File: src/rtl/uart_rx_if.sv
`default_nettype none
// ============================================================================
// Module      : uart_rx_if
// Description : Serial line, frame configuration and result strobes that
//               connect a UART receiver to its user.
// Revision    : 1.0 - initial release
// ============================================================================
interface uart_rx_if #(
  parameter int DATA_WIDTH = 8,
  parameter int PRESCALE_W = 6
);
  logic                  RX_IN;
  logic                  PAR_EN;
  logic                  PAR_TYP;
  logic [PRESCALE_W-1:0] Prescale;
  logic [DATA_WIDTH-1:0] P_DATA;
  logic                  data_valid;
  logic                  par_err;
  logic                  stop_err;

  // User side: drives the line and configuration, consumes results.
  modport master (
    output RX_IN, PAR_EN, PAR_TYP, Prescale,
    input  P_DATA, data_valid, par_err, stop_err
  );

  // Receiver side.
  modport slave (
    input  RX_IN, PAR_EN, PAR_TYP, Prescale,
    output P_DATA, data_valid, par_err, stop_err
  );
endinterface
`default_nettype wire

File: src/rtl/uart_rx.sv
`default_nettype none
// ============================================================================
// Module      : uart_rx
// Description : Oversampling UART receiver. Start bit, DATA_WIDTH data bits
//               LSB first, optional parity bit, one stop bit. Each bit is a
//               majority vote of three mid-bit samples.
// Revision    : 1.0 - initial release
// ============================================================================
module uart_rx #(
  parameter int DATA_WIDTH = 8,
  parameter int PRESCALE_W = 6
) (
  input  logic     CLK,
  input  logic     RST,
  uart_rx_if.slave rx_if
);

  localparam int                    BIT_W    = (DATA_WIDTH > 1) ? $clog2(DATA_WIDTH) : 1;
  localparam logic [BIT_W-1:0]      LAST_BIT = BIT_W'(DATA_WIDTH - 1);
  localparam logic [PRESCALE_W-1:0] P_ONE    = PRESCALE_W'(1);

  typedef enum logic [2:0] {
    IDLE   = 3'd0,
    START  = 3'd1,
    DATA   = 3'd2,
    PARITY = 3'd3,
    STOP   = 3'd4
  } state_t;

  state_t                state_q, state_d;
  logic [PRESCALE_W-1:0] edge_q, edge_d;
  logic [PRESCALE_W-1:0] presc_q, presc_d;
  logic [BIT_W-1:0]      bit_q, bit_d;
  logic                  par_en_q, par_en_d;
  logic                  par_typ_q, par_typ_d;
  logic [DATA_WIDTH-1:0] shift_q, shift_d;
  logic [DATA_WIDTH-1:0] pdata_q, pdata_d;
  logic [1:0]            samp_q, samp_d;     // captures at P/2-1 and P/2
  logic                  vbit_q, vbit_d;     // voted value of the current bit
  logic                  perr_q, perr_d;     // parity error seen in this frame
  logic                  armed_q, armed_d;   // line seen idle since reset
  logic                  dv_q, dv_d;
  logic                  pe_q, pe_d;
  logic                  se_q, se_d;

  logic [PRESCALE_W-1:0] half_pt;
  logic                  at_lo, at_mid, at_hi, at_last;
  logic                  vote;

  // Sample points within a bit, derived from the prescale latched at start.
  assign half_pt = presc_q >> 1;
  assign at_lo   = (edge_q == half_pt - P_ONE);
  assign at_mid  = (edge_q == half_pt);
  assign at_hi   = (edge_q == half_pt + P_ONE);
  assign at_last = (edge_q == presc_q - P_ONE);

  // Third sample is the live line value; majority is resolved at P/2+1.
  assign vote = (samp_q[0] & samp_q[1]) | (samp_q[0] & rx_if.RX_IN) | (samp_q[1] & rx_if.RX_IN);

  assign rx_if.P_DATA     = pdata_q;
  assign rx_if.data_valid = dv_q;
  assign rx_if.par_err    = pe_q;
  assign rx_if.stop_err   = se_q;

  // FSM state register.
  always_ff @(posedge CLK or negedge RST) begin
    if (!RST) state_q <= IDLE;
    else      state_q <= state_d;
  end

  // Counters, sampling, shift register and registered result strobes.
  always_ff @(posedge CLK or negedge RST) begin
    if (!RST) begin
      edge_q    <= '0;
      presc_q   <= '0;
      bit_q     <= '0;
      par_en_q  <= 1'b0;
      par_typ_q <= 1'b0;
      shift_q   <= '0;
      pdata_q   <= '0;
      samp_q    <= '0;
      vbit_q    <= 1'b0;
      perr_q    <= 1'b0;
      armed_q   <= 1'b0;
      dv_q      <= 1'b0;
      pe_q      <= 1'b0;
      se_q      <= 1'b0;
    end else begin
      edge_q    <= edge_d;
      presc_q   <= presc_d;
      bit_q     <= bit_d;
      par_en_q  <= par_en_d;
      par_typ_q <= par_typ_d;
      shift_q   <= shift_d;
      pdata_q   <= pdata_d;
      samp_q    <= samp_d;
      vbit_q    <= vbit_d;
      perr_q    <= perr_d;
      armed_q   <= armed_d;
      dv_q      <= dv_d;
      pe_q      <= pe_d;
      se_q      <= se_d;
    end
  end

  // Next-state and datapath decode.
  always_comb begin
    state_d   = state_q;
    edge_d    = edge_q;
    presc_d   = presc_q;
    bit_d     = bit_q;
    par_en_d  = par_en_q;
    par_typ_d = par_typ_q;
    shift_d   = shift_q;
    pdata_d   = pdata_q;
    samp_d    = samp_q;
    vbit_d    = vbit_q;
    perr_d    = perr_q;
    armed_d   = armed_q | rx_if.RX_IN;
    dv_d      = 1'b0;
    pe_d      = 1'b0;
    se_d      = 1'b0;

    // Bit timing is common to every in-frame state.
    if (state_q != IDLE) begin
      edge_d = at_last ? '0 : edge_q + P_ONE;
      if (at_lo)  samp_d[0] = rx_if.RX_IN;
      if (at_mid) samp_d[1] = rx_if.RX_IN;
      if (at_hi)  vbit_d    = vote;
    end

    unique case (state_q)
      IDLE: begin
        // This cycle is edge 0 of the start bit, so the next one is edge 1.
        if (!rx_if.RX_IN && armed_q) begin
          state_d   = START;
          edge_d    = P_ONE;
          presc_d   = rx_if.Prescale;
          par_en_d  = rx_if.PAR_EN;
          par_typ_d = rx_if.PAR_TYP;
          bit_d     = '0;
          perr_d    = 1'b0;
        end
      end

      START: begin
        if (at_hi && vote) begin
          state_d = IDLE;     // glitch, not a real start bit
          edge_d  = '0;
        end else if (at_last) begin
          state_d = DATA;
        end
      end

      DATA: begin
        if (at_hi) begin
          shift_d                 = shift_q >> 1;
          shift_d[DATA_WIDTH-1]   = vote;
        end
        if (at_last) begin
          if (bit_q == LAST_BIT) begin
            bit_d   = '0;
            state_d = par_en_q ? PARITY : STOP;
          end else begin
            bit_d = bit_q + BIT_W'(1);
          end
        end
      end

      PARITY: begin
        if (at_hi) perr_d = (vote != ((^shift_q) ^ par_typ_q));
        if (at_last) begin
          pe_d    = perr_q;
          state_d = STOP;
        end
      end

      STOP: begin
        if (at_last) begin
          state_d = IDLE;
          if (!vbit_q) begin
            se_d = 1'b1;
          end else if (!perr_q) begin
            dv_d    = 1'b1;
            pdata_d = shift_q;
          end
        end
      end

      default: begin
        state_d = IDLE;
        edge_d  = '0;
      end
    endcase
  end

endmodule
`default_nettype wire
File: src/flat_wrapper.sv
// flat-port wrapper written by rule: the top's interface ports become plain ports
module uart_rx_flat 
#(
  parameter int DATA_WIDTH = 8,
  parameter int PRESCALE_W = 6
)
  (CLK, RST, rx_if_RX_IN, rx_if_PAR_EN, rx_if_PAR_TYP, rx_if_Prescale, rx_if_P_DATA, rx_if_data_valid, rx_if_par_err, rx_if_stop_err);
  uart_rx_if #(.DATA_WIDTH(DATA_WIDTH), .PRESCALE_W(PRESCALE_W)) rx_if_i ();
  input  logic CLK;
  input  logic RST;
  input wire logic [$bits(rx_if_i.RX_IN)-1:0] rx_if_RX_IN;
  input wire logic [$bits(rx_if_i.PAR_EN)-1:0] rx_if_PAR_EN;
  input wire logic [$bits(rx_if_i.PAR_TYP)-1:0] rx_if_PAR_TYP;
  input wire logic [$bits(rx_if_i.Prescale)-1:0] rx_if_Prescale;
  output wire logic [$bits(rx_if_i.P_DATA)-1:0] rx_if_P_DATA;
  output wire logic [$bits(rx_if_i.data_valid)-1:0] rx_if_data_valid;
  output wire logic [$bits(rx_if_i.par_err)-1:0] rx_if_par_err;
  output wire logic [$bits(rx_if_i.stop_err)-1:0] rx_if_stop_err;
  assign rx_if_i.RX_IN = rx_if_RX_IN;
  assign rx_if_i.PAR_EN = rx_if_PAR_EN;
  assign rx_if_i.PAR_TYP = rx_if_PAR_TYP;
  assign rx_if_i.Prescale = rx_if_Prescale;
  assign rx_if_P_DATA = rx_if_i.P_DATA;
  assign rx_if_data_valid = rx_if_i.data_valid;
  assign rx_if_par_err = rx_if_i.par_err;
  assign rx_if_stop_err = rx_if_i.stop_err;
  uart_rx #(.DATA_WIDTH(DATA_WIDTH), .PRESCALE_W(PRESCALE_W)) u_core (.CLK(CLK), .RST(RST), .rx_if(rx_if_i));
endmodule
File: config.mk
export PLATFORM = asap7
export DESIGN_NAME = uart_rx_flat
export DESIGN_NICKNAME = d
export VERILOG_FILES = /design/src/rtl/uart_rx_if.sv /design/src/rtl/uart_rx.sv /design/src/flat_wrapper.sv
export SDC_FILE = /design/constraint.sdc
export NUM_CORES = 1
export LEC_CHECK = 0
export ABC_AREA = 1
export BUFFER_PORTS_ARGS = -buffer_cell BUFx2_ASAP7_75t_R
export CAP_MARGIN = 20
export CORE_ASPECT_RATIO = 1.75
export CORE_MARGIN = 2
export CORE_UTILIZATION = 30
export CORNER = BC
export CTS_CLUSTER_DIAMETER = 20
export CTS_CLUSTER_SIZE = 40
export DETAILED_ROUTE_END_ITERATION = 8
export GPL_TIMING_DRIVEN = 0
export HOLD_SLACK_MARGIN = 5.0
export SLEW_MARGIN = 10
export SYNTH_ARGS = -nofsm -noshare
export SYNTH_HDL_FRONTEND = slang
export SYNTH_SLANG_ARGS = --single-unit
File: constraint.sdc
# times in ps, capacitances in fF
create_clock -name CLK -period 280 [get_ports CLK]
set_clock_uncertainty 10 [all_clocks]
set_input_delay 56 -clock CLK [delete_from_list [all_inputs] [get_ports CLK]]
set_output_delay 56 -clock CLK [all_outputs]
set_load 10 [all_outputs]
File: asap7_excerpts/config.mk
# From asap7/config.mk (excerpt)
# A value set with ?= is a default, which the design's own settings replace.
export DONT_USE_CELLS          = *x1p*_ASAP7* *xp*_ASAP7*
export DONT_USE_CELLS          += SDF* ICG*
export IO_PLACER_H             ?= M4
export IO_PLACER_V             ?= M5
export MIN_ROUTING_LAYER       ?= M2
export MIN_CLK_ROUTING_LAYER   ?= M4
export MAX_ROUTING_LAYER       ?= M7
File: asap7_excerpts/tech.lef
# From asap7/lef/asap7_tech_1x_201209.lef (excerpt)
LAYER M1
  TYPE ROUTING ;
  DIRECTION VERTICAL ;
  PITCH 0.036 ;
  WIDTH 0.018 ;
END M1
LAYER M2
  TYPE ROUTING ;
  DIRECTION HORIZONTAL ;
  WIDTH 0.018 ;
  PITCH 0.045 0.036 ;
END M2
LAYER M3
  TYPE ROUTING ;
  DIRECTION VERTICAL ;
  PITCH 0.036 ;
  WIDTH 0.018 ;
END M3
LAYER M4
  TYPE ROUTING ;
  DIRECTION HORIZONTAL ;
  PITCH 0.048 ;
  WIDTH 0.024 ;
END M4
LAYER M5
  TYPE ROUTING ;
  DIRECTION VERTICAL ;
  PITCH 0.048 ;
  WIDTH 0.024 ;
END M5
LAYER M6
  TYPE ROUTING ;
  DIRECTION HORIZONTAL ;
  PITCH 0.064 ;
  WIDTH 0.032 ;
END M6
LAYER M7
  TYPE ROUTING ;
  DIRECTION VERTICAL ;
  PITCH 0.064 ;
  WIDTH 0.032 ;
  TYPE ROUTING ;
  DIRECTION VERTICAL ;
END M7
# From asap7/lef/asap7sc7p5t_28_R_1x_220121a.lef (excerpt)
SITE asap7sc7p5t
  CLASS CORE ;
  SIZE 0.054 BY 0.270 ;
END asap7sc7p5t
File: asap7_excerpts/setRC.tcl
# From asap7/setRC.tcl (excerpt)
# Resistance in kohm and capacitance in fF, per um of wire. Final timing uses extracted values instead.
set_layer_rc -layer M2 -resistance 4.62311E-02 -capacitance 1.84542E-01
set_layer_rc -layer M3 -resistance 3.63251E-02 -capacitance 1.53955E-01
set_layer_rc -layer M4 -resistance 2.03083E-02 -capacitance 1.89434E-01
set_layer_rc -layer M5 -resistance 1.93005E-02 -capacitance 1.71593E-01
set_layer_rc -layer M6 -resistance 1.18619E-02 -capacitance 1.76146E-01
set_layer_rc -layer M7 -resistance 1.25311E-02 -capacitance 1.47030E-01
set_wire_rc -signal -resistance 3.23151E-02 -capacitance 1.73323E-01
set_wire_rc -clock -resistance 5.13971E-02 -capacitance 1.44549E-01
File: asap7_excerpts/cells.lib
/* Excerpt of the cell library that the flow read, with its values unchanged. It holds, for a
   selection of cell families, the type with the most instances after synthesis (run 1). It also
   covers part of the worst setup path after synthesis (run 1). Some of that path's arcs have their
   delay table, in full. All files have the units and conditions of the first. Everything else is
   left out. */
/* asap7/lib/NLDM/asap7sc7p5t_AO_RVT_FF_nldm_211120.lib.gz */
library (asap7sc7p5t_AO_RVT_FF_nldm_211120) {
  delay_model : table_lookup;
  capacitive_load_unit (1,ff);
  leakage_power_unit : "1pW";
  time_unit : "1ps";
  voltage_unit : "1V";
  nom_temperature : 0;
  nom_voltage : 0.77;
  operating_conditions (PVT_0P77V_0C) {
    process : 1;
    temperature : 0;
    voltage : 0.77;
  }
  cell (AO21x1_ASAP7_75t_R) {
    area : 0.08748;
    leakage_power () {
      value : 82.0151;
    }
    pin (Y) {
      direction : output;
      function : "(A1 * A2) + (B)";
    }
    pin (A1) {
      direction : input;
      capacitance : 0.620008;
      rise_capacitance : 0.620008;
      fall_capacitance : 0.611597;
    }
    pin (A2) {
      direction : input;
      capacitance : 0.634173;
      rise_capacitance : 0.634173;
      fall_capacitance : 0.634001;
    }
    pin (B) {
      direction : input;
      capacitance : 0.634463;
      rise_capacitance : 0.626818;
      fall_capacitance : 0.634463;
    }
  }
}
/* asap7/lib/NLDM/asap7sc7p5t_INVBUF_RVT_FF_nldm_220122.lib.gz */
library (asap7sc7p5t_INVBUF_RVT_FF_nldm_211120) {
  lu_table_template (delay_template_7x7_x1) {
    variable_1 : input_net_transition;
    variable_2 : total_output_net_capacitance;
  }
  cell (INVx1_ASAP7_75t_R) {
    area : 0.04374;
    leakage_power () {
      value : 32.6162;
    }
    pin (Y) {
      direction : output;
      function : "!A";
      timing () {
        related_pin : "A";
        timing_sense : negative_unate;
        timing_type : combinational;
        cell_fall (delay_template_7x7_x1) {
          index_1 ("5, 10, 20, 40, 80, 160, 320");
          index_2 ("0.72, 1.44, 2.88, 5.76, 11.52, 23.04, 46.08");
          values ( \
            "4.69356, 6.37879, 9.72935, 16.3992, 29.7051, 56.2699, 109.458", \
            "5.91043, 7.93671, 11.3697, 17.9746, 31.2557, 57.8164, 110.967", \
            "7.4414, 10.1602, 14.3589, 21.2492, 34.4354, 61.0358, 114.182", \
            "9.35102, 13.0167, 18.6943, 27.2499, 40.9069, 67.4718, 120.526", \
            "11.6061, 16.525, 24.021, 35.6269, 53.035, 80.1167, 133.667", \
            "14.0438, 20.6049, 30.6629, 45.8437, 69.4384, 104.651, 159.314", \
            "15.9662, 24.7547, 38.2493, 58.9832, 90.5531, 137.12, 207.424" \
          );
        }
      }
    }
    pin (A) {
      direction : input;
      capacitance : 0.683716;
      rise_capacitance : 0.683678;
      fall_capacitance : 0.683716;
    }
  }
}
/* asap7/lib/NLDM/asap7sc7p5t_SIMPLE_RVT_FF_nldm_211120.lib.gz */
library (asap7sc7p5t_SIMPLE_RVT_FF_nldm_250407) {
  cell (NOR2x1_ASAP7_75t_R) {
    area : 0.08748;
    cell_leakage_power : 45.8729;
    leakage_power () {
      value : 45.8729;
    }
    pin (Y) {
      direction : output;
      function : "(!A * !B)";
    }
    pin (A) {
      direction : input;
      capacitance : 1.08944;
      rise_capacitance : 1.05275;
      fall_capacitance : 1.08944;
    }
    pin (B) {
      direction : input;
      capacitance : 1.10419;
      rise_capacitance : 1.10419;
      fall_capacitance : 1.10223;
    }
  }
}
/* asap7/lib/NLDM/asap7sc7p5t_SEQ_RVT_FF_nldm_220123.lib */
library (asap7sc7p5t_SEQ_RVT_FF_nldm_220123) {
  lu_table_template (delay_template_7x7) {
    variable_1 : input_net_transition;
    variable_2 : total_output_net_capacitance;
  }
  cell (DFFASRHQNx1_ASAP7_75t_R) {
    area : 0.37908;
    leakage_power () {
      value : 190.671;
    }
    pin (QN) {
      direction : output;
      function : "IQN";
      timing () {
        related_pin : "CLK";
        timing_sense : non_unate;
        timing_type : rising_edge;
        cell_rise (delay_template_7x7) {
          index_1 ("5, 10, 20, 40, 80, 160, 320");
          index_2 ("0.72, 1.44, 2.88, 5.76, 11.52, 23.04, 46.08");
          values ( \
            "36.9439, 40.4758, 46.3054, 55.9834, 72.4464, 103.23, 163.707", \
            "38.459, 42.001, 47.8334, 57.5094, 74.0094, 104.727, 165.441", \
            "41.1668, 44.7092, 50.5411, 60.2201, 76.7139, 107.432, 168.159", \
            "45.1073, 48.6359, 54.4694, 64.1477, 80.6348, 111.372, 172.001", \
            "50.24, 53.786, 59.6159, 69.2883, 85.7843, 116.456, 177.253", \
            "56.9003, 60.432, 66.263, 75.9417, 92.3965, 123.158, 183.723", \
            "64.9872, 68.507, 74.3301, 83.9773, 100.474, 131.281, 191.669" \
          );
        }
      }
    }
    pin (CLK) {
      direction : input;
      capacitance : 0.503152;
      rise_capacitance : 0.503152;
      fall_capacitance : 0.502958;
    }
    pin (D) {
      direction : input;
      capacitance : 0.623429;
      rise_capacitance : 0.623429;
      fall_capacitance : 0.620511;
    }
    pin (RESETN) {
      direction : input;
      capacitance : 0.802909;
      rise_capacitance : 0.802909;
      fall_capacitance : 0.800303;
    }
    pin (SETN) {
      direction : input;
      capacitance : 1.16446;
      rise_capacitance : 1.16211;
      fall_capacitance : 1.16446;
    }
    ff (IQN,IQNN) {
      clear : "!SETN";
      clocked_on : "CLK";
      next_state : "!D";
      preset : "!RESETN";
    }
  }
}
# ---- Use of the excerpt's cells after synthesis (run 1)
# lib_cell count area_um2
set synth_cells_by_type {}
lappend synth_cells_by_type {NOR2x1 50 4.374}
lappend synth_cells_by_type {INVx1 48 2.100}
lappend synth_cells_by_type {DFFASRHQNx1 44 16.680}
lappend synth_cells_by_type {AO21x1 27 2.362}
lappend synth_cells_by_type {{other types (27)} 144 17.175}
lappend synth_cells_by_type {{all cells} 313 42.690}

# ---- Cell delays on the worst setup path before layout (run 1)
# OpenSTA, ideal clock, no wires.
dict set report synth_launch {
  path_kind {register -> register}
  launch_clk_at_ps 0.0
}
# lib_cell pins edge_in_out in_slew_ps fanout load_cap_fF arc_delay_ps out_arrival_ps
set synth_arcs {}
lappend synth_arcs {DFFASRHQNx1 {CLK to QN} {rise to rise} 0.0 2 3.43 46.6 46.6}
lappend synth_arcs {BUFx6f {A to Y} {rise to rise} 30.6 10 11.96 22.0 68.7}
lappend synth_arcs {NOR2x1 {A to Y} {rise to fall} 15.9 2 1.73 12.7 81.3}
lappend synth_arcs {NAND2x1 {A to Y} {fall to rise} 14.7 3 2.59 16.1 97.4}
lappend synth_arcs {XOR2x2 {A to Y} {rise to rise} 21.6 2 2.06 29.0 126.5}
lappend synth_arcs {INVx1 {A to Y} {rise to fall} 10.9 1 1.09 7.1 133.6}
lappend synth_arcs {NOR2x1 {A to Y} {fall to rise} 8.3 2 1.99 11.1 144.6}
lappend synth_arcs {AND3x1 {B to Y} {rise to rise} 16.1 1 0.69 18.8 163.4}
lappend synth_arcs {BUFx3 {A to Y} {rise to rise} 9.1 7 7.29 18.8 182.2}
lappend synth_arcs {BUFx3 {A to Y} {rise to rise} 17.7 10 7.27 21.1 203.4}
lappend synth_arcs {OA21x2 {A2 to Y} {rise to rise} 17.8 1 0.62 17.3 220.6}
dict set report synth_path_end {
  arrival_ps 220.6
  required_ps 255.3
  slack_ps 34.7
}

==> results of run 1 <==
## worst max-delay path: cells and delay by family, from the launching register on
kind | cells | cell delay, ps
AND/OR/NAND/NOR | 7 | 93
buffers and inverters | 3 | 67
flip-flops | 1 | 61
AO/OA/AOI/OAI | 1 | 17
## how the worst max path moves through the flow
stage                         to  slack, ps              start
6_report       u_core.shift_q[4]         15   u_core.edge_q[0]
2_1_floorplan  u_core.shift_q[2]         35  u_core.presc_q[1]
3_5_place_dp   u_core.shift_q[4]         17   u_core.edge_q[0]
5_1_grt        u_core.shift_q[4]          3   u_core.edge_q[0]
4_1_cts        u_core.shift_q[4]         12   u_core.edge_q[0]
3_3_place_gp   u_core.shift_q[4]         17   u_core.edge_q[0]
## cell usage after synthesis (2+ instances only)
cell          n  area (sq um)
AND2x2        4         0.350
AND3x1       12          1.05
AND4x1        2         0.204
AO21x1       27          2.36
AO21x2        2         0.204
AOI21x1      15          1.75
BUFx2         5         0.365
BUFx3         3         0.262
BUFx6f        3         0.437
DFFASRHQNx1  44          16.7
INVx1        48          2.10
NAND2x1      22          1.92
NAND2x2       6         0.875
NAND3x1       6         0.962
NOR2x1       50          4.37
NOR2x2        3         0.437
NOR3x1        4         0.642
OA21x2        7         0.714
OAI21x1      15          1.75
XNOR2x2       3         0.481
XOR2x2       22          3.53
## metal layers
metal / share of wire / global-route usage / routed length (microns)
M2: 0.32 / 0.0659 / 245
M3: 0.61 / 0.0954 / 467
M4: 0.037 / 0.00906 / 28
M5: 0.031 / 0.0125 / 24
M6: 0 / 0 / 0
M7: 0 / 0 / 0
## flip-flops by register name, indices dropped and copies added (netlist names)
register / count
u_core.par_en_q: 1
u_core.rx_if.par_err: 1
u_core.par_typ_q: 1
u_core.rx_if.stop_err: 1
u_core.samp_q: 2
u_core.bit_q: 3
u_core.rx_if.P_DATA: 8
u_core.perr_q: 1
u_core.vbit_q: 1
u_core.rx_if.data_valid: 1
u_core.shift_q: 8
u_core.presc_q: 6
u_core.armed_q: 1
u_core.edge_q: 6
u_core.state_q: 3
## cell families (layout without fill, tap and decap cells)
kind of cell             after synthesis  count (layout)  synth area share
adder cells (fa/ha/maj)                1               1           0.00307
flip-flops                            44              44             0.391
other                                  1              44           0.00102
AO/OA/AOI/OAI                         67              67             0.162
buffers and inverters                 61              90            0.0823
XOR/XNOR                              26              26            0.0980
AND/OR/NAND/NOR                      113             113             0.263
## power groups by stage
stage | registers, uW | clock network (uW) | logic, uW
finish | 374 | 156 | 996
global route | 381 | 165 | 1040
CTS | 376 | 160 | 1000
detailed placement | 382 | 0 | 1000
global placement | 380 | 0 | 993
floorplan | 370 | 0 | 920
## cell type report
cell class,count,area share
flip-flops and latches,44,0.331
clock inverters,1,0.00145
clock buffers,7,0.0171
plain buffers,12,0.0263
repair buffers,21,0.0304
inverters,49,0.0434
tie cells,44,0.0382
multi-input cells,207,0.446
well taps,114,0.0660
## through the flow
stage          area, sq um   util  power [uW]  instances
6_report              50.4  0.365        1530        499
4_1_cts               50.4  0.365        1540        499
3_5_place_dp          49.4  0.358        1380        491
2_1_floorplan         44.6      -        1290        356
3_3_place_gp          49.4  0.358        1370        491
5_1_grt               50.4  0.365        1590        499
==> qor.csv, run 1 <==
stage,metric,value,unit
clock_network,postCtsSetupRepairBufs,0,
synth,syn_area,42.7,sq um
pwr,clockPowerShare,0.102,
synth,yosys_most_used_dff,DFFASRHQNx1,
pwr,power.density,30300,nW/um^2
sta,rsz0062_at_grt,false,
clock_network,clockRootBuffer,BUFx4,
pwr,power.share.sequential,0.245,
hold_path,whs_path_depth,2,
sta,fin_crit,265,ps
sta,fin_crit_sh,0.946,
synth,ys_ff_latch,44,
clock_network,cts_tree,built,
floorplanning,ioPinCount,22,
critical_path,critPathSlowestCell,DFFASRHQNx1,
sta,holdWs,13.1,ps
sta,drv_slew,0,
placed_design,port_buffers,21,
final_layout,seqCellArea,16.7,sq um
global_route,grt_pass1_wl,1250,microns
final_layout,diodes,0,
detailed_routing,drc,0,
global_route,grt_usage,0.0384,
final_layout,layout_common_cells,"NOR2x1, INVx1, DFFASRHQNx1, TIEHIx1, AO21x1",
synth,ys_types,31,
clock_network,cts_max_path_buffers,2,
detailed_routing,vias_per_cell,5.22,
pwr,vdd_drop_max,5410,uV
final_layout,drive_above_1_share,0.239,
floorplanning,core-area,138,sq um
synth,postSynthCellCount,313,
pwr,power.internal,825,uW
clock_network,cts_hold_buffers,0,
critical_path,worstSetupEndpointType,register,
critical_path,cp_common_cell,NAND2x1,
floorplanning,die_width,13.0,microns
synth,syn_avg_cell_area,0.136,sq um
critical_path,cp_cell_sequence,INVx1 -> NOR2x1 -> NAND2x1 -> NAND2x1 -> NAND2x1 -> NOR2x1 -> AND3x1 -> BUFx3 -> BUFx3 -> NAND2x1 -> OA21x2,
sta,fmax,3780,MHz
hold_path,holdPathEnd,u_core.presc_q[0],
clock_network,cts.sinks,44,
clock_network,path_clk_slew,20,ps
clock_network,clk_latency,44,ps
floorplanning,fp-row-count,57,
sta,setup_tns,0,ps
sta,worst_slack,15.2,ps
detailed_routing,routedWlPerCell,1.53,microns
global_route,first_global_vias,2621,
sta,hold_violations,0,
synth,synth_warnings,1,
pwr,comb_power_share,0.653,
final_layout,nets,395,
detailed_routing,vias,2607,
detailed_routing,ant_nets,0,
sta,relSlewSlack,0.513,
critical_path,cpPeakStageDelay,61,ps
synth,ys_seq_area_frac,0.391,
clock_network,cts_buffers,5,
critical_path,r2r_start,u_core.edge_q[0],
final_layout,area_growth_syn_to_layout,18.0,%
synth,ys_async_sr_fraction,1.00,
run_status,outcome,finished clean,
critical_path,r2r_slack,15,ps
clock_network,cts_resized,0,
global_route,grt_start_max_net_pins,45,
detailed_routing,wl,765,microns
final_layout,multi_input_area,22.5,sq um
critical_path,start_kind,register,
critical_path,required,300,ps
pwr,leakagePower,0.0250,uW
critical_path,ff2ff_path_depth,11,
floorplanning,die-area,257,sq um
pwr,p_sw_frac,0.459,
sta,setup_viol,0,
placed_design,place_hpwl,609,microns
final_layout,final_common_cell,NOR2x1,
final_layout,fillers,701,
critical_path,crit_type,register to register,
detailed_routing,first_pass_iters,4,
detailed_routing,drt_iter0_markers,22,
hold_path,hold_class,input pin to register,
clock_network,cts-htree-levels,2,
pwr,p_sw,701,uW
critical_path,path_max_fanout,10,
hold_path,worstHoldStart,rx_if_Prescale[0],
placed_design,place_ws,17.0,ps
critical_path,cp.arrival,285,ps
placed_design,gp_congestion,0.540,
floorplanning,die_y,19.8,microns
critical_path,timing.rr.end,u_core.shift_q[4],
sta,worstMarginPinSlew,156,ps
floorplanning,initial_core_util,0.309,
global_route,overflow,0,
job,cap_violations,0,
No activity file was read; power rests on OpenSTA's default activity.
==> run 2: changes to the inputs <==
--- a/config.mk
+++ b/config.mk
@@ -8,7 +8,6 @@
 export ABC_AREA = 1
 export BUFFER_PORTS_ARGS = -buffer_cell BUFx2_ASAP7_75t_R
 export CAP_MARGIN = 20
-export CORE_ASPECT_RATIO = 1.75
 export CORE_MARGIN = 2
 export CORE_UTILIZATION = 30
 export CORNER = BC
@@ -17,7 +16,7 @@
 export DETAILED_ROUTE_END_ITERATION = 8
 export GPL_TIMING_DRIVEN = 0
 export HOLD_SLACK_MARGIN = 5.0
-export SLEW_MARGIN = 10
+export SLEW_MARGIN = 20
 export SYNTH_ARGS = -nofsm -noshare
 export SYNTH_HDL_FRONTEND = slang
 export SYNTH_SLANG_ARGS = --single-unit
==> qor.csv, run 2 (synthesis gave the netlist of run 1 again) <==
stage,metric,value,unit
final_layout,nets,395,
final_layout,fillers,709,
clock_network,path_clk_slew,19,ps
placed_design,place_hpwl,545,microns
detailed_routing,vias,2590,
critical_path,cp_cell_sequence,BUFx12f -> NAND2x2 -> NOR2x2 -> NAND2x2 -> AO21x2 -> NAND2x2 -> NAND2x2 -> NOR2x2 -> NAND2x2 -> BUFx6f -> NOR2x1 -> AO21x2,
global_route,first_global_vias,2434,
sta,fin_crit,263,ps
placed_design,gp_congestion,0.538,
final_layout,final_area,49.4,sq um
detailed_routing,vias_per_cell,5.51,
detailed_routing,route.m4.wl,46,microns
sta,relSlewSlack,0.544,
sta,drv_slew,0,
critical_path,cp.arrival,294,ps
sta,fmax,3800,MHz
detailed_routing,drt-m2-wl,295,microns
critical_path,path_max_fanout,10,
final_layout,final_common_cell,NOR2x1,
sta,setup_viol,0,
clock_network,cts_max_path_buffers,2,
critical_path,worstSetupEndpointType,register,
detailed_routing,dr_wl_m3,334,microns
sta,setup_tns,0,ps
detailed_routing,routedWlPerCell,1.48,microns
critical_path,required,311,ps
sta,fin_crit_sh,0.940,
final_layout,area_growth_syn_to_layout,15.8,%
detailed_routing,drt_iter0_markers,48,
detailed_routing,ant_nets,0,
floorplanning,core-area,137,sq um
floorplanning,die_width,15.9,microns
critical_path,cpLargestDelayFamily,simple AND/OR/NAND/NOR gates,
critical_path,cpPeakStageDelay,50,ps
floorplanning,die-area,254,sq um
pwr,power.density,30600,nW/um^2
critical_path,path_buf_inv,2,
clock_network,cts_resized,0,
clock_network,cts_hold_buffers,0,
sta,rsz0062_at_grt,false,
clock_network,cts-htree-levels,2,
detailed_routing,routed.top_layer,M5,
clock_network,cts.sinks,44,
final_layout,diodes,0,
clock_network,cts_tree,built,
critical_path,cp_common_cell,NAND2x2,
floorplanning,ioPinCount,22,
floorplanning,die_y,15.9,microns
final_layout,drive_above_1_share,0.237,
sta,worst_slack,16.7,ps
placed_design,place_area,48.6,sq um
sta,worstMarginPinSlew,146,ps
global_route,grt_pass1_wl,1160,microns
critical_path,start_kind,register,
clock_network,cts_buffers,5,
clock_network,postCtsSetupRepairBufs,0,
hold_path,hold_class,input pin to register,
detailed_routing,wl,697,microns
pwr,vdd_drop_max,6410,uV
global_route,grt_start_max_net_pins,45,
final_layout,fin_util,0.360,
pwr,leakagePower,0.0249,uW
floorplanning,initial_core_util,0.311,
global_route,overflow,0,
critical_path,critPathSlowestCell,DFFASRHQNx1,
final_layout,layout_common_cells,"NOR2x1, INVx1, DFFASRHQNx1, TIEHIx1, AO21x1",
global_route,grt_usage,0.0353,
detailed_routing,first_pass_iters,2,
run_status,outcome,finished clean,
sta,hold_violations,0,
critical_path,crit_type,register to register,
floorplanning,fp-row-count,43,
placed_design,port_buffers,21,
detailed_routing,drc,0,
job,cap_violations,0,
placed_design,place_ws,20.5,ps
clock_network,clk_latency,43,ps
clock_network,clockRootBuffer,BUFx4,
==> run 2: cell count changes in the layout (fill, tap and decap cells not counted), sizes merged <==
cell,previous run,this run
BUF,40,39
==> run 2: final cells by class <==
type                       count  area [sq um]  area share
tap                           86          2.51      0.0507
clock buffer                   6         0.744      0.0150
clock inverter                 1        0.0875     0.00177
buffer                        12          1.33      0.0268
multi-input combinational    207          22.5       0.454
sequential                    44          16.7       0.337
tie                           44          1.92      0.0389
inverter                      49          2.19      0.0442
timing repair buffer          21          1.53      0.0310
==> run 2: power by group <==
group / switching [uW] / total, uW / leakage (uW) / internal, uW
logic: 535 / 989 / 0.0195 / 455
registers: 80.2 / 374 / 0.00472 / 294
clock network: 80.5 / 150 / 0.000674 / 69.3
total: 695 / 1510 / 0.0249 / 817
==> run 2: final timing paths <==
kind                              startpoint                     end  slack [ps]  cells past startpoint
max in group asynchronous                RST       u_core.presc_q[2]         201                      1
min                        rx_if_Prescale[2]       u_core.presc_q[2]          13                      2
min in group asynchronous                RST  u_core.rx_if.P_DATA[5]          26                      1
max                        u_core.presc_q[2]  u_core.rx_if.P_DATA[6]          17                     12
max reg2reg                u_core.presc_q[2]  u_core.rx_if.P_DATA[6]          17                     12
min reg2reg                   u_core.armed_q          u_core.armed_q          29                      1
==> run 2: stage by stage <==
stage	power, uW	hold slack (ps)	std cells
final	1510	13.3	470
after global routing	1580	11.7	470
after CTS	1520	12.5	470
after detailed placement	1370	28.7	463
after global placement	1370	27.9	463
after floorplan	1290	26.3	356
==> run 2: worst register-to-register path, stage by stage, from the launching register on <==
cell	delay [ps]
DFFASRHQNx1	50
BUFx12f	20
NAND2x2	18
NOR2x2	18
NAND2x2	15
AO21x2	21
NAND2x2	9
NAND2x2	12
NOR2x2	16
NAND2x2	25
BUFx6f	21
NOR2x1	8
AO21x2	19
==> run 2: layer usage <==
layer	vias to the layer above	global-route usage
M1	1075	-
M2	1426	0.0800
M3	74	0.0689
M4	15	0.0129
M5	0	0.0101
M6	0	0
M7	-	0
==> run 3: changes to the inputs <==
--- a/config.mk
+++ b/config.mk
@@ -14,7 +14,6 @@
 export CTS_CLUSTER_DIAMETER = 20
 export CTS_CLUSTER_SIZE = 40
 export DETAILED_ROUTE_END_ITERATION = 8
-export GPL_TIMING_DRIVEN = 0
 export HOLD_SLACK_MARGIN = 5.0
 export SLEW_MARGIN = 20
 export SYNTH_ARGS = -nofsm -noshare
==> qor.csv, run 3 (synthesis gave the netlist of run 1 again) <==
stage,metric,value,unit
run_status,outcome,finished clean,
sta,hold_violations,0,
final_layout,final_common_cell,NOR2x1,
global_route,grt_use_m4,0.0138,
placed_design,gp_congestion,0.523,
critical_path,ff2ff_path_depth,10,
critical_path,start_kind,register,
floorplanning,die_y,15.9,microns
sta,setup_tns,0,ps
clock_network,cts_hold_buffers,0,
detailed_routing,drc,0,
critical_path,cp_cell_sequence,BUFx3 -> NAND2x2 -> NOR2x2 -> NAND2x2 -> XNOR2x1 -> NOR2x2 -> INVx4 -> NOR2x2 -> NAND2x2 -> AO21x2,
detailed_routing,wl,692,microns
hold_path,whs_path_depth,2,
pwr,vdd_drop_max,5150,uV
global_route,first_global_vias,2479,
final_layout,final_area,48.9,sq um
global_route,grt_usage,0.0354,
critical_path,cp.arrival,280,ps
sta,fmax,3860,MHz
critical_path,timing.rr.end,u_core.rx_if.P_DATA[6],
placed_design,place_ws,26.4,ps
detailed_routing,vias,2546,
placed_design,place_hpwl,545,microns
placed_design,place_area,48.1,sq um
critical_path,crit_type,register to register,
global_route,grt_use_m2,0.0800,
detailed_routing,vias_per_cell,5.44,
clock_network,cts_max_path_buffers,2,
clock_network,clockRootBuffer,BUFx4,
final_layout,nets,392,
clock_network,clk_latency,44,ps
placed_design,dp.cells,460,
clock_network,postCtsSetupRepairBufs,0,
clock_network,path_clk_slew,22,ps
global_route,m3_usage,0.0682,
sta,worst_slack,20.9,ps
sta,fin_crit,259,ps
critical_path,r2r_slack,21,ps
floorplanning,core-area,137,sq um
final_layout,drive_above_1_share,0.233,
critical_path,critPathSlowestCell,DFFASRHQNx1,
sta,worstMarginPinSlew,140,ps
sta,rsz0062_at_grt,false,
clock_network,cts_resized,0,
clock_network,cts_buffers,5,
detailed_routing,ant_nets,0,
placed_design,port_buffers,21,
clock_network,cts-htree-levels,2,
floorplanning,die_width,15.9,microns
critical_path,worstSetupEndpoint,u_core.rx_if.P_DATA[6],
floorplanning,ioPinCount,22,
global_route,top_usage_layer,M2,
job,cap_violations,0,
final_layout,area_growth_syn_to_layout,14.4,%
detailed_routing,drt_iter0_markers,42,
critical_path,worstSetupEndpointType,register,
critical_path,path_max_fanout,17,
sta,drv_slew,0,
final_layout,diodes,0,
pwr,leakagePower,0.0241,uW
final_layout,layout_common_cells,"NOR2x1, INVx1, DFFASRHQNx1, TIEHIx1, AO21x1",
critical_path,startpoint,u_core.presc_q[1],
floorplanning,fp-row-count,43,
sta,setup_viol,0,
global_route,overflow,0,
final_layout,fillers,702,
global_route,grt_pass1_wl,1160,microns
final_layout,finalNonFillerCells,468,
critical_path,r2r_start,u_core.presc_q[1],
clock_network,cts_tree,built,
critical_path,path_buf_inv,2,
global_route,grt_start_max_net_pins,45,
critical_path,cpLargestDelayFamily,simple AND/OR/NAND/NOR gates,
floorplanning,die-area,254,sq um
detailed_routing,first_pass_iters,4,
sta,relSlewSlack,0.564,
sta,fin_crit_sh,0.925,
hold_path,hold_class,input pin to register,
critical_path,cpPeakStageDelay,46,ps
critical_path,critical_path_depth,10,
detailed_routing,routedWlPerCell,1.48,microns
critical_path,required,301,ps
clock_network,cts.sinks,44,
pwr,power.density,30500,nW/um^2
final_layout,fin_util,0.356,
floorplanning,initial_core_util,0.311,
==> run 3: per-layer routing <==
| layer | wire length (microns) | part of all wire |
|---|---|---|
| M6 | 0 | 0 |
| M7 | 0 | 0 |
| M4 | 45 | 0.065 |
| M5 | 19 | 0.027 |
| M3 | 326 | 0.47 |
| M2 | 300 | 0.43 |
==> run 3: cell type report <==
type,count,area (sq um),area share
tap,86,2.51,0.0513
tie,44,1.92,0.0394
multi-input combinational,207,22.5,0.460
timing repair buffer,30,2.32,0.0474
sequential,44,16.7,0.341
clock inverter,3,0.277,0.00567
inverter,49,2.19,0.0448
clock buffer,5,0.510,0.0104
==> run 3: worst min-delay path by stage <==
stage / startpoint / to / slack, ps
after CTS: rx_if_Prescale[1] / u_core.presc_q[1] / 10
after floorplan: u_core.armed_q / u_core.armed_q / 26
after global routing: rx_if_Prescale[1] / u_core.presc_q[1] / 10
after global placement: u_core.armed_q / u_core.armed_q / 28
final: rx_if_Prescale[1] / u_core.presc_q[1] / 12
after detailed placement: u_core.armed_q / u_core.armed_q / 28
==> run 3: worst register-to-register path: stages (launching register included) <==
cell and delay [ps]:
DFFASRHQNx1 46, BUFx3 24, NAND2x2 21, NOR2x2 17
NAND2x2 14, XNOR2x1 20, NOR2x2 15, INVx4 9
NOR2x2 14, NAND2x2 31, AO21x2 26
==> run 3: report_power, final <==
part           switching, uW  leakage, uW  internal, uW  total [uW]
logic                    521       0.0188           442         963
registers               92.1      0.00472           293         385
clock network           88.1     0.000593          51.0         139
total                    701       0.0241           787        1490
==> run 3: per-stage QoR <==
step	hold WS [ps]	power (uW)
finish	11.7	1490
global route	9.57	1550
CTS	10.5	1500
detailed placement	27.8	1360
global placement	27.6	1350
floorplan	26.3	1290
